`config.mk`:
```
export PLATFORM = asap7
export DESIGN_NAME = fetch_unit
export DESIGN_NICKNAME = d
export VERILOG_FILES = /design/src/rtl/fetch_unit.sv
export SDC_FILE = /design/constraint.sdc
export NUM_CORES = 1
export LEC_CHECK = 0
export ABC_AREA = 1
export BUFFER_PORTS_ARGS = -buffer_cell BUFx4_ASAP7_75t_R
export CAP_MARGIN = 20
export CORE_MARGIN = 1.2
export CORE_UTILIZATION = 54
export CORNER = WC
export CTS_CLUSTER_SIZE = 30
export DETAILED_ROUTE_END_ITERATION = 8
export GPL_ROUTABILITY_DRIVEN = 0
export PLACE_DENSITY = 0.76
export SLEW_MARGIN = 20
export SYNTH_ARGS = -nofsm -noshare
export SYNTH_HDL_FRONTEND = slang
export SYNTH_SLANG_ARGS = --single-unit
```
`constraint.sdc`:
```
# times in ps, capacitances in fF
create_clock -name clk -period 640 [get_ports clk]
set_input_delay 128 -clock clk [delete_from_list [all_inputs] [get_ports clk]]
set_output_delay 128 -clock clk [all_outputs]
set_load 0.5 [all_outputs]
```
`src/rtl/fetch_unit.sv`:
```
// rtl/fetch_unit.sv - instruction-fetch front end with prefetch queue and redirect flush
// Responses are matched to issue PCs through a tag FIFO; redirects drop every unreturned fetch.
module fetch_unit #(
    parameter int ADDR_W  = 11,
    parameter int INSTR_W = 32,
    parameter int DEPTH   = 4
) (
    input  logic                         clk,
    input  logic                         rst_n,
    input  logic [ADDR_W-1:0]            start_pc,
    output logic                         imem_req,
    output logic [ADDR_W-1:0]            imem_addr,
    input  logic                         imem_gnt,
    input  logic                         imem_rvalid,
    input  logic [INSTR_W-1:0]           imem_rdata,
    input  logic                         redirect,
    input  logic [ADDR_W-1:0]            redirect_pc,
    output logic                         instr_valid,
    input  logic                         instr_ready,
    output logic [INSTR_W-1:0]           instr,
    output logic [ADDR_W-1:0]            instr_pc,
    output logic [$clog2(DEPTH+1)-1:0]   occupancy
);
    localparam int CW = $clog2(DEPTH + 1);
    localparam int PW = $clog2(DEPTH);

    function automatic logic [PW-1:0] ptr_inc(input logic [PW-1:0] p);
        return (p == PW'(DEPTH - 1)) ? '0 : p + PW'(1);
    endfunction

    logic [ADDR_W-1:0]  fetch_pc_q, fetch_pc_d;
    logic [CW-1:0]      count_q, count_d;
    logic [CW-1:0]      inflight_q, inflight_d;
    logic [CW-1:0]      drop_q, drop_d;
    logic [PW-1:0]      head_q, head_d, tail_q, tail_d;
    logic [PW-1:0]      tag_head_q, tag_head_d, tag_tail_q, tag_tail_d;

    logic [INSTR_W-1:0] q_instr_mem [DEPTH];
    logic [ADDR_W-1:0]  q_pc_mem    [DEPTH];
    logic [ADDR_W-1:0]  tag_mem     [DEPTH];

    logic [CW:0]        budget;
    logic               accept, rsp, push, pop;

    // Issue credit uses registered occupancy only, so a same-cycle pop never frees a slot.
    assign budget      = {1'b0, count_q} + {1'b0, inflight_q};
    assign imem_req    = rst_n && !redirect && (budget < (CW+1)'(DEPTH));
    assign imem_addr   = fetch_pc_q;
    assign accept      = imem_req && imem_gnt;
    assign rsp         = imem_rvalid && (inflight_q != '0);
    assign push        = rsp && (drop_q == '0) && !redirect;
    assign instr_valid = (count_q != '0) && !redirect;
    assign pop         = instr_valid && instr_ready;
    assign instr       = q_instr_mem[head_q];
    assign instr_pc    = q_pc_mem[head_q];
    assign occupancy   = count_q;

    always_comb begin
        fetch_pc_d = fetch_pc_q;
        head_d     = head_q;
        tail_d     = tail_q;
        tag_head_d = tag_head_q;
        tag_tail_d = tag_tail_q;
        drop_d     = drop_q;
        inflight_d = inflight_q + CW'(accept) - CW'(rsp);
        count_d    = count_q + CW'(push) - CW'(pop);
        if (accept) begin
            fetch_pc_d = fetch_pc_q + ADDR_W'(1);
            tag_tail_d = ptr_inc(tag_tail_q);
        end
        if (rsp) begin
            tag_head_d = ptr_inc(tag_head_q);
        end
        if (rsp && (drop_q != '0)) begin
            drop_d = drop_q - CW'(1);
        end
        if (push) begin
            tail_d = ptr_inc(tail_q);
        end
        if (pop) begin
            head_d = ptr_inc(head_q);
        end
        // A response landing in the redirect cycle is already removed from inflight_d.
        if (redirect) begin
            count_d    = '0;
            head_d     = '0;
            tail_d     = '0;
            fetch_pc_d = redirect_pc;
            drop_d     = inflight_d;
        end
    end

    always_ff @(posedge clk) begin
        if (!rst_n) begin
            fetch_pc_q <= start_pc;
            count_q    <= '0;
            inflight_q <= '0;
            drop_q     <= '0;
            head_q     <= '0;
            tail_q     <= '0;
            tag_head_q <= '0;
            tag_tail_q <= '0;
        end else begin
            fetch_pc_q <= fetch_pc_d;
            count_q    <= count_d;
            inflight_q <= inflight_d;
            drop_q     <= drop_d;
            head_q     <= head_d;
            tail_q     <= tail_d;
            tag_head_q <= tag_head_d;
            tag_tail_q <= tag_tail_d;
        end
    end

    always_ff @(posedge clk) begin
        if (accept) begin
            tag_mem[tag_tail_q] <= fetch_pc_q;
        end
        if (rst_n && push) begin
            q_instr_mem[tail_q] <= imem_rdata;
            q_pc_mem[tail_q]    <= tag_mem[tag_head_q];
        end
    end

    always_ff @(posedge clk) begin
        if (rst_n) begin
            assert (budget <= (CW+1)'(DEPTH));
            assert (drop_q <= inflight_q);
            assert (!(push && (count_q == CW'(DEPTH))));
        end
    end
endmodule

```
Word level (Yosys, flattened, before mapping)
Memories as Yosys holds them, arrays and structs flattened. A register that Yosys moved wholly into a read port is not among the register bits.
Cells that the tools add are included.

cells by class
  eq/ne operators = 5
  multiplexer cells = 19
  reduce and logical (&&, ||, !) cells = 17
  add/subtract/negate cells = 11
  bitwise logic cells = 1
  $lt $le $gt $ge = 1

operators with widths
  operator                                                    number
  two-way mux 11 bit                                          3
  two-way mux 2 bit                                           10
  adder 11 x 1 -> 11 bit, second input constant               1
  logical AND 1 bit                                           10
  nonzero test 3 bit                                          3
  adder 2 x 1 -> 2 bit, second input constant                 4
  == test 2 bit, second input constant                        4
  adder 3 x 1 -> 3 bit                                        2
  two-way mux 3 bit                                           2
  subtractor 3 x 1 -> 3 bit                                   2
  adder 3 x 3 -> 4 bit                                        1
  less-than comparator 4 x 3 -> 1 bit, second input constant  1
  two-way mux 1 bit                                           4
  logical NOT 3 bit                                           1
  inequality test 3 x 1 -> 1 bit, second input constant       1
  subtractor 3 x 1 -> 3 bit, second input constant            1
  nonzero test 2 bit                                          1
  OR reduction 2 bit                                          1
  logical NOT 1 bit                                           1
  inverter 1 bit                                              1

storage, ports and cells
  word-level logic and storage cells = 65
  register bits = 28
  memories = 3
  bits in writable memories = 216
  output and inout bits = 59
  input bits = 60

memories
  memory       depth  bits a word  read ports  clocked after memory_dff  wr ports  line  RTL
  q_instr_mem  4      32           1           1                         1         38    logic [INSTR_W-1:0] q_instr_mem [DEPTH];
  q_pc_mem     4      11           1           1                         1         39    logic [ADDR_W-1:0] q_pc_mem [DEPTH];
  tag_mem      4      11           1           1                         1         40    logic [ADDR_W-1:0] tag_mem [DEPTH];

Depth between registers and ports, before layout
Gate-level depths: netlist of run 1.

  depth after elaboration = 7
  gate-level depth with buffers = 11
  depth with buffers taken out = 10

Worst setup path after synthesis of run 1
OpenSTA, ideal clock, no wires.

  path type = input port to flip-flop
  from = input rst_n
  to = register drop_q[1]
  buffers on the path = 0
  arrival time = 529.3 ps
  data required time = 610.5 ps
  library setup time = 29.5 ps
  stages on the path = 10
  path slack = 81.2 ps
  cell sequence = INVx3 NOR2x2 AND3x1 AND3x4 XOR2x2 NOR2x1 FAx1 NAND2x1 AO21x1 AND3x1

on the way
  longest elaborated chain between the ends = 6

ends and longest elaborated chain
  what                             line  RTL
  from (decl)                      9     input logic rst_n,
  logical AND 1 bit (2 in series)  47    assign imem_req = rst_n && !redirect && (budget < (CW+1)'(DEPTH));
  logical AND 1 bit                49    assign accept = imem_req && imem_gnt;
  adder 3 x 1 -> 3 bit             65    inflight_d = inflight_q + CW'(accept) - CW'(rsp);
  subtractor 3 x 1 -> 3 bit        65
  two-way mux 3 bit                84    if (redirect) begin
  to (signal assigned)             107   drop_q <= drop_d;
  to (decl)                        34    logic [CW-1:0] drop_q, drop_d;

Several ways; a longest one is shown, not always the timed one.
A chain may end at the register's enable or synchronous reset.

==> out/metrics.yaml, run 1 <==
detailed_routing:
  drt_iter0_markers: 205
  drc: 0
  first_pass_iters: 4
  ant_nets: 0
  wl_per_cell_um: 1.94
  routed_via_density: 7.16
  drt-total-wl_um: 2820
  num_vias: 10400
finish:
  syn_to_final_growth_pct: 10.3
  drive_gt1_share_pct: 24.7
  nets: 1371
  fin_cells: 1454
  fillers: 1566
  postLayoutCoreUtil_pct: 60.8
  num_antenna_cells: 0
placed_design:
  dp_hpwl_um: 1760
  portBuffers: 118
  placed_cells: 1401
clock_network:
  path_clk_slew_ps: 24
  clk_latency_ps: 146
  clock-root-buffer: "BUFx4"
  cts_buffer_depth: 3
  clock-sinks: 248
  htree_levels: 1
  cts_tree: "built"
  cts_made_buffers: 30
sta:
  post-route-period-util_pct: 97.9
  finalSetupViolations: 0
  maxSlewViolCount: 0
  worstMarginPinSlew_ps: 231
  grt_setup_unrepaired: "true"
  hold_viol: 0
  layout_min_cycle_time_ps: 626
  fmax_mhz: 1600
  tns_ps: 0
  slew_headroom_pct: 27.7
  fin_skew_ps: 12.0
synthesis:
  synth_nets: 1287
  seq_area_frac_synth_pct: 44.8
  syn_area_per_cell_um2: 0.132
  synth_cell_types: 39
  syn-cell-area_um2: 162
  synth_cells: 1225
  synth_seq_cells: 248
  yosys_warnings: 1
power_and_ir_drop:
  p_leak_nw: 2240
  p_per_area_nw_per_um2: 6620
  p_total_mw: 1.18
  peakVddDrop_uv: 2500
die:
  dieArea_um2: 388
  boundaryPins: 119
  core_um2: 293
  die_w_um: 19.7
  rows: 63
  start_util_pct: 55.1
  die_y_um: 19.7
setup_path:
  crit_buf_inv: 2
  crit_path_end_kind: "primary output"
  arrival_ps: 498
  path_cells: "BUFx16f, AO21x1, AO21x1, NAND2x1, BUFx4"
  path_delay_family: "flip-flops"
  path_max_fanout: 86
  critPathSlowestCell: "DFFHQNx3"
  crit_path_frequent_cell: "AO21x1"
  startpoint_type: "register"
  critical_path_required_ps: 512
  critical_path_class: "register to primary output"
  ff2ff_setup_slack_ps: 87
  critical-path-max-stage-delay_ps: 132
global_route:
  grt_max_degree: 87
  track_usage_pct: 8.60
  gr-total-overflow: 0
  grt_pass1_wl_um: 4550
  grt_pass1_vias: 9641
run_status:
  status: "finished clean"
worst_hold_path:
  hold_class: "primary input to register"
run:
  maxCapViolations: 0
[path summary, 6_finish.rpt]
check | from | endpoint | cells past startpoint
max reg2reg | inflight_q[1]$_SDFF_PN0_ | drop_q[1]$_SDFFE_PN0P_ | 9
min | imem_rdata[12] | q_instr_mem[2][12]$_DFFE_PP_ | 2
max | register | instr[3] | 5
min reg2reg | imem_addr[6]$_DFFE_PP_ | imem_addr[6]$_DFFE_PP_ | 1
[registers in the layout, summed over array words and instances (netlist names), named ones only]
| signal | cells |
|---|---|
| inflight_q | 3 |
| q_pc_mem | 44 |
| tag_mem | 44 |
| head_q | 2 |
| q_instr_mem | 128 |
| drop_q | 3 |
| occupancy | 3 |
| tag_tail_q | 2 |
| tail_q | 2 |
| imem_addr | 11 |
| tag_head_q | 2 |
[layer usage]
layer | wire length, µm | GRT usage, %
M2 | 1180 | 20.8
M3 | 1280 | 16.7
M4 | 244 | 2.19
M5 | 108 | 2.32
M6 | 0 | 0
M7 | 0 | 0
[kinds of logic after synthesis]
logic type | count (synthesis) | synth area share, %
AOI/OAI and AO/OA | 504 | 29.0
xor gates and xnor gates | 6 | 0.596
adders and majority gates | 3 | 0.334
buffers and inverters | 125 | 6.48
DFF | 248 | 44.8
and+or+nand+nor | 339 | 18.8
[worst reg2reg max path, stage delays in order, from the launching register on]
cell and delay, ps:
DFFHQNx1 110, NAND2x1 36, OA21x2 49, INVx1 42
XOR2x2 71, NOR2x1 23, FAx1 102, NAND2x1 31
AO21x1 31, AND3x1 36
[per-stage QoR]
step	setup WS, ps	instance area [µm²]	hold WS, ps
final	13.7	178	29.1
after global routing	-5.95	178	17.6
after CTS	4.06	178	23.6
after detailed placement	53.2	171	78.7
after global placement	57.9	171	76.7
after floorplan	81.2	162	74.6
[power by group]
group          internal [mW]  switching (mW)  total (mW)  leakage (nW)
sequential             0.491          0.0474       0.539           803
combinational          0.229           0.142       0.372          1320
clock                  0.149           0.119       0.268           120
[synthesized netlist by cell type]
cell,count,area share (%)
BUFx12f,3,0.49
FAx1,2,0.25
OAI22x1,1,0.090
AO22x2,1,0.090
AND2x2,10,0.54
BUFx6f,18,1.6
OA21x2,91,5.7
XNOR2x2,1,0.099
NAND3x1,3,0.30
OAI21x1,16,1.2
NOR2x1,153,8.3
OR2x2,1,0.054
INVx4,1,0.054
BUFx3,9,0.49
OA22x2,1,0.090
NAND2x1,147,8.0
AOI21x1,12,0.87
NAND2x2,1,0.090
BUFx2,54,2.4
OR3x2,3,0.19
DFFHQNx1,248,45
AO32x1,1,0.072
NOR2x2,2,0.18
INVx1,29,0.79
AND3x1,12,0.65
MAJx2,1,0.081
BUFx4f,5,0.36
OR3x1,4,0.22
AO22x1,1,0.081
AO21x1,370,20
AOI221x1,1,0.13
AOI22x1,3,0.27
AND4x1,1,0.063
INVx2,3,0.11
AND3x4,2,0.25
XOR2x2,5,0.50
AO21x2,3,0.19
OA211x2,3,0.22
INVx3,3,0.14
[cell usage in the layout (no fill, tap or decap), drive strengths merged, types with 7 or more instances in the layout]
master | Yosys | routed
AO21 | 373 | 373
DFFHQN | 248 | 248
BUF | 89 | 190
NOR2 | 155 | 155
NAND2 | 148 | 148
OA21 | 91 | 91
INV | 36 | 38
OAI21 | 16 | 16
AND3 | 14 | 14
AOI21 | 12 | 12
AND2 | 10 | 10
OR3 | 7 | 7
[area by class of cell]
class                      instances  area, µm²  area share, %
multi-input combinational        852       78.7           44.2
clock buffer                      50       6.77           3.80
clock inverter                     1     0.0729         0.0409
tap                              126       3.67           2.06
sequential                       248       72.4           40.6
timing repair buffer             140       14.5           8.15
timing repair inverter             1     0.0875         0.0491
inverter                          36       1.88           1.06
[what timing repair did]
action                     4_1_cts  5_1_grt
cloned                           0        1
gates resized for setup          6        8
setup endpoints to repair       43       40
hold buffers                     0        0
setup buffers                    0        1
(Power assumes the default switching activity.)
==> run 2, diff against run 1 <==
- PLACE_DENSITY: 0.76 -> 0.87
==> out/metrics.yaml, run 2 (same netlist as run 1, synthesis figures left out) <==
detailed_routing:
  drt-total-wl_um: 2810
  first_pass_iters: 4
  routed_via_density: 7.31
  highest_layer: "M5"
  drc: 0
  wl_m2_um: 1090
  num_vias: 10600
  routed-wl-m3_um: 1320
  ant_nets: 0
  dr_wl_m4_um: 321
  wl_per_cell_um: 1.93
  drt_iter0_markers: 236
placed_design:
  place_area_um2: 170
  portBuffers: 118
  placed_cells: 1400
  dp_hpwl_um: 1800
sta:
  grt_setup_unrepaired: "false"
  hold_viol: 0
  maxSlewViolCount: 0
  finalSetupViolations: 0
  fin_skew_ps: 12.2
  fmax_mhz: 1610
  worstMarginPinSlew_ps: 235
  layout_min_cycle_time_ps: 620
  post-route-period-util_pct: 96.9
  tns_ps: 0
  slew_headroom_pct: 26.4
setup_path:
  path_max_fanout: 58
  arrival_ps: 492
  critical_path_class: "register to primary output"
  startpoint_type: "register"
  critical_path_required_ps: 512
  crit_buf_inv: 3
  critPathSlowestCell: "DFFHQNx3"
  path_cells: "INVx3, BUFx6f, AO21x1, AO21x1, NAND2x1, BUFx4"
  path_delay_family: "buffers and inverters"
  critical-path-max-stage-delay_ps: 119
  crit_path_frequent_cell: "AO21x1"
  crit_path_end_kind: "primary output"
die:
  rows: 63
  die_y_um: 19.7
  die_w_um: 19.7
  core_um2: 293
  boundaryPins: 119
  dieArea_um2: 388
  start_util_pct: 55.1
worst_hold_path:
  hold_class: "primary input to register"
clock_network:
  cts_tree: "built"
  path_clk_slew_ps: 24
  clock-root-buffer: "BUFx4"
  htree_levels: 1
  cts_buffer_depth: 3
  clock-sinks: 248
  clk_latency_ps: 146
  cts_made_buffers: 30
finish:
  fin_cells: 1454
  nets: 1368
  final_common_cell: "AO21x1"
  final_cell_mix: "AO21x1 (370), DFFHQNx1 (246), NOR2x1 (153), NAND2x1 (147), BUFx4 (121)"
  fillers: 1413
  num_antenna_cells: 0
  design_area_um2: 179
  largestRegisters: "q_instr_mem x128, q_pc_mem x44, tag_mem x44"
  largest_reg_flops: 128
  drive_gt1_share_pct: 24.7
  top_register: "q_instr_mem"
  syn_to_final_growth_pct: 10.7
global_route:
  grt_pass1_vias: 10000
  grt_max_degree: 59
  track_usage_pct: 8.64
  grt_pass1_wl_um: 4600
  gr-total-overflow: 0
power_and_ir_drop:
  peakVddDrop_uv: 2500
  p_per_area_nw_per_um2: 6800
  p_leak_nw: 2240
run_status:
  status: "finished clean"
run:
  maxCapViolations: 0
run 2: changes by cell type in the layout (fill, tap and decap cells not counted), sizes merged:
cell     previous run  this run
CKINVDC             0         1
INV                38        37
run 2: through the flow:
step / worst slack [ps] / hold WS, ps / power, mW / util [%]
after CTS: 1.87 / 24.3 / 1.22 / 61.0
after global routing: 2.29 / 17.9 / 1.26 / 61.0
after detailed placement: 49.1 / 77.4 / 0.926 / 58.2
after floorplan: 81.2 / 74.6 / 0.830 / -
after global placement: 55.3 / 76.7 / 0.921 / 58.2
final: 19.9 / 29.2 / 1.22 / 61.0
run 2: path summary, 6_finish.rpt:
path | start | endpoint | slack (ps) | cells after the start
max reg2reg | inflight_q[1]$_SDFF_PN0_ | drop_q[1]$_SDFFE_PN0P_ | 77 | 9
min reg2reg | imem_addr[8]$_DFFE_PP_ | imem_addr[8]$_DFFE_PP_ | 78 | 1
min | start_pc[9] | imem_addr[9]$_DFFE_PP_ | 29 | 3
max | register | instr[11] | 20 | 6
run 2: per-layer routing:
metal / up-vias / GRT usage [%]
M1: 4273 / -
M2: 5690 / 20.3
M3: 571 / 17.4
M4: 89 / 2.68
M5: 0 / 1.74
M6: 0 / 0
M7: - / 0
run 2: layout make-up:
type / count / area, µm² / area share [%]
inverter: 36 / 1.81 / 1.01
clock buffer: 52 / 7.79 / 4.35
tap: 126 / 3.67 / 2.05
clock inverter: 2 / 0.394 / 0.220
multi-input combinational: 852 / 78.7 / 44.0
timing repair buffer: 138 / 14.1 / 7.87
sequential: 248 / 72.4 / 40.5
run 2: worst register-to-register path, delay by kind of cell (launching register included):
kind / cells / stage delay [ps]
and+or+nand+nor: 4 / 128
DFF: 1 / 110
adders and majority gates: 1 / 108
AOI/OAI and AO/OA: 2 / 81
xor gates and xnor gates: 1 / 71
buffers and inverters: 1 / 42
run 2: what timing repair did:
action                                 CTS  global route
hold buffers                             0             0
setup endpoints to repair               29            43
resized for setup                        5             7
setup buffers                            0             0
endpoints found under the hold margin    0             0
run 2: report_power, final:
group          switching (mW)  leakage (nW)  internal (mW)  total, mW
Sequential             0.0482           803          0.491      0.540
Combinational           0.143          1290          0.228      0.373
Clock                   0.125           146          0.178      0.303
Total                   0.316          2240          0.897       1.22
==> run 3, diff against run 2 <==
--- a/config.mk
+++ b/config.mk
@@ -12,4 +12,5 @@
 export CORE_UTILIZATION = 54
 export CORNER = WC
+export CTS_BUF_LIST = BUFx16f_ASAP7_75t_R
 export CTS_CLUSTER_SIZE = 30
 export DETAILED_ROUTE_END_ITERATION = 8
==> constraint.sdc (replaced) <==
# times in ps, capacitances in fF
create_clock -name clk -period 640 [get_ports clk]
set_input_delay 128 -clock clk [delete_from_list [all_inputs] [get_ports clk]]
set_output_delay 128 -clock clk [all_outputs]
set_load 10 [all_outputs]
==> out/metrics.yaml, run 3 (same netlist as run 1, synthesis figures left out) <==
run_status:
  status: "finished clean"
detailed_routing:
  ant_nets: 0
  drt_iter0_markers: 233
  drt-total-wl_um: 2790
  drc: 0
  first_pass_iters: 4
  wl_per_cell_um: 1.95
  routed_via_density: 7.31
  num_vias: 10500
global_route:
  grt_pass1_wl_um: 4560
  grt_pass1_vias: 9766
  grt_max_degree: 87
  gr-total-overflow: 0
  track_usage_pct: 8.55
setup_path:
  critical-path-max-stage-delay_ps: 115
  path_cells: "BUFx6f, AO21x1, AO21x1, NAND2x1, BUFx4"
  critical_path_class: "register to primary output"
  crit_path_end_kind: "primary output"
  path_delay_family: "buffers and inverters"
  crit_buf_inv: 2
  critical_path_required_ps: 512
  startpoint_type: "register"
  arrival_ps: 472
  critPathSlowestCell: "DFFHQNx3"
  ff2ff_setup_slack_ps: 84
  crit_path_frequent_cell: "AO21x1"
  path_max_fanout: 86
power_and_ir_drop:
  p_per_area_nw_per_um2: 7380
  p_leak_nw: 2250
  peakVddDrop_uv: 3140
finish:
  drive_gt1_share_pct: 23.2
  largestRegisters: "q_instr_mem x128, q_pc_mem x44, tag_mem x44"
  final_common_cell: "AO21x1"
  nets: 1360
  num_antenna_cells: 0
  fin_cells: 1432
  syn_to_final_growth_pct: 9.75
  largest_reg_flops: 128
  fillers: 1417
  top_register: "q_instr_mem"
  final_cell_mix: "AO21x1 (370), DFFHQNx1 (246), NOR2x1 (153), NAND2x1 (147), BUFx4 (118)"
clock_network:
  htree_levels: 1
  clock-root-buffer: "BUFx16f"
  cts_made_buffers: 15
  path_clk_slew_ps: 25
  cts_setup_buffers: 0
  cts_buffer_depth: 3
  clock-sinks: 248
  cts_tree: "built"
  clk_latency_ps: 95
die:
  start_util_pct: 55.1
  die_y_um: 19.7
  dieArea_um2: 388
  core_um2: 293
  boundaryPins: 119
  rows: 63
  die_w_um: 19.7
sta:
  post-route-period-util_pct: 93.8
  layout_min_cycle_time_ps: 600
  tns_ps: 0
  hold_viol: 0
  fin_skew_ps: 8.10
  worstMarginPinSlew_ps: 227
  finalSetupViolations: 0
  slew_headroom_pct: 29.0
  maxSlewViolCount: 0
  grt_setup_unrepaired: "false"
  fmax_mhz: 1670
worst_hold_path:
  hold_class: "register to register"
placed_design:
  portBuffers: 118
  dp_hpwl_um: 1840
  placed_cells: 1407
run:
  maxCapViolations: 0
[run 3: changes by cell type in the layout (fill, tap and decap cells not counted), sizes merged]
cell and delta:
BUF -30, INV +8
[run 3: cell type report]
type	instances	area, µm²	area share, %
Clock buffer	15	4.81	2.71
Clock inverter	10	0.816	0.461
Inverter	36	1.79	1.01
Multi-Input combinational cell	852	78.7	44.4
Sequential cell	248	72.4	40.8
Tap cell	126	3.67	2.07
Timing Repair Buffer	145	15.1	8.50
[run 3: repair_timing]
item | CTS | global route
endpoints found under the setup margin | 0 | 1
gates resized for setup | 0 | 1
hold buffers | 0 | 0
[run 3: routing by layer]
metal  global-route usage [%]  wire (µm)
M7                          0          0
M6                          0          0
M5                       1.22         59
M4                       2.62        302
M3                       17.2       1330
M2                       20.6       1100
[run 3: metrics by stage]
stage	power (mW)	hold WS [ps]	util (%)	setup WS, ps	cell area, µm²
2_1_floorplan	0.969	74.6	-	44.6	162
3_3_place_gp	1.06	76.6	58.6	42.5	172
3_5_place_dp	1.07	77.5	58.6	32.5	172
4_1_cts	1.31	77.6	60.5	13.5	177
5_1_grt	1.35	77.3	60.5	24.6	177
6_report	1.31	78.0	60.5	39.9	177
[run 3: worst paths after layout]
path,start,endpoint,cells after the start
min reg2reg,imem_addr[8]$_DFFE_PP_,imem_addr[8]$_DFFE_PP_,1
max reg2reg,inflight_q[1]$_SDFF_PN0_,drop_q[1]$_SDFFE_PN0P_,9
min,imem_addr[8]$_DFFE_PP_,imem_addr[8]$_DFFE_PP_,1
max,register,instr[23],5
[run 3: report_power, final]
part | leakage [nW] | internal [mW] | total [mW] | switching (mW)
Sequential | 803 | 0.491 | 0.540 | 0.0483
Clock | 114 | 0.130 | 0.252 | 0.122
Combinational | 1340 | 0.232 | 0.515 | 0.281
Total | 2250 | 0.854 | 1.31 | 0.452
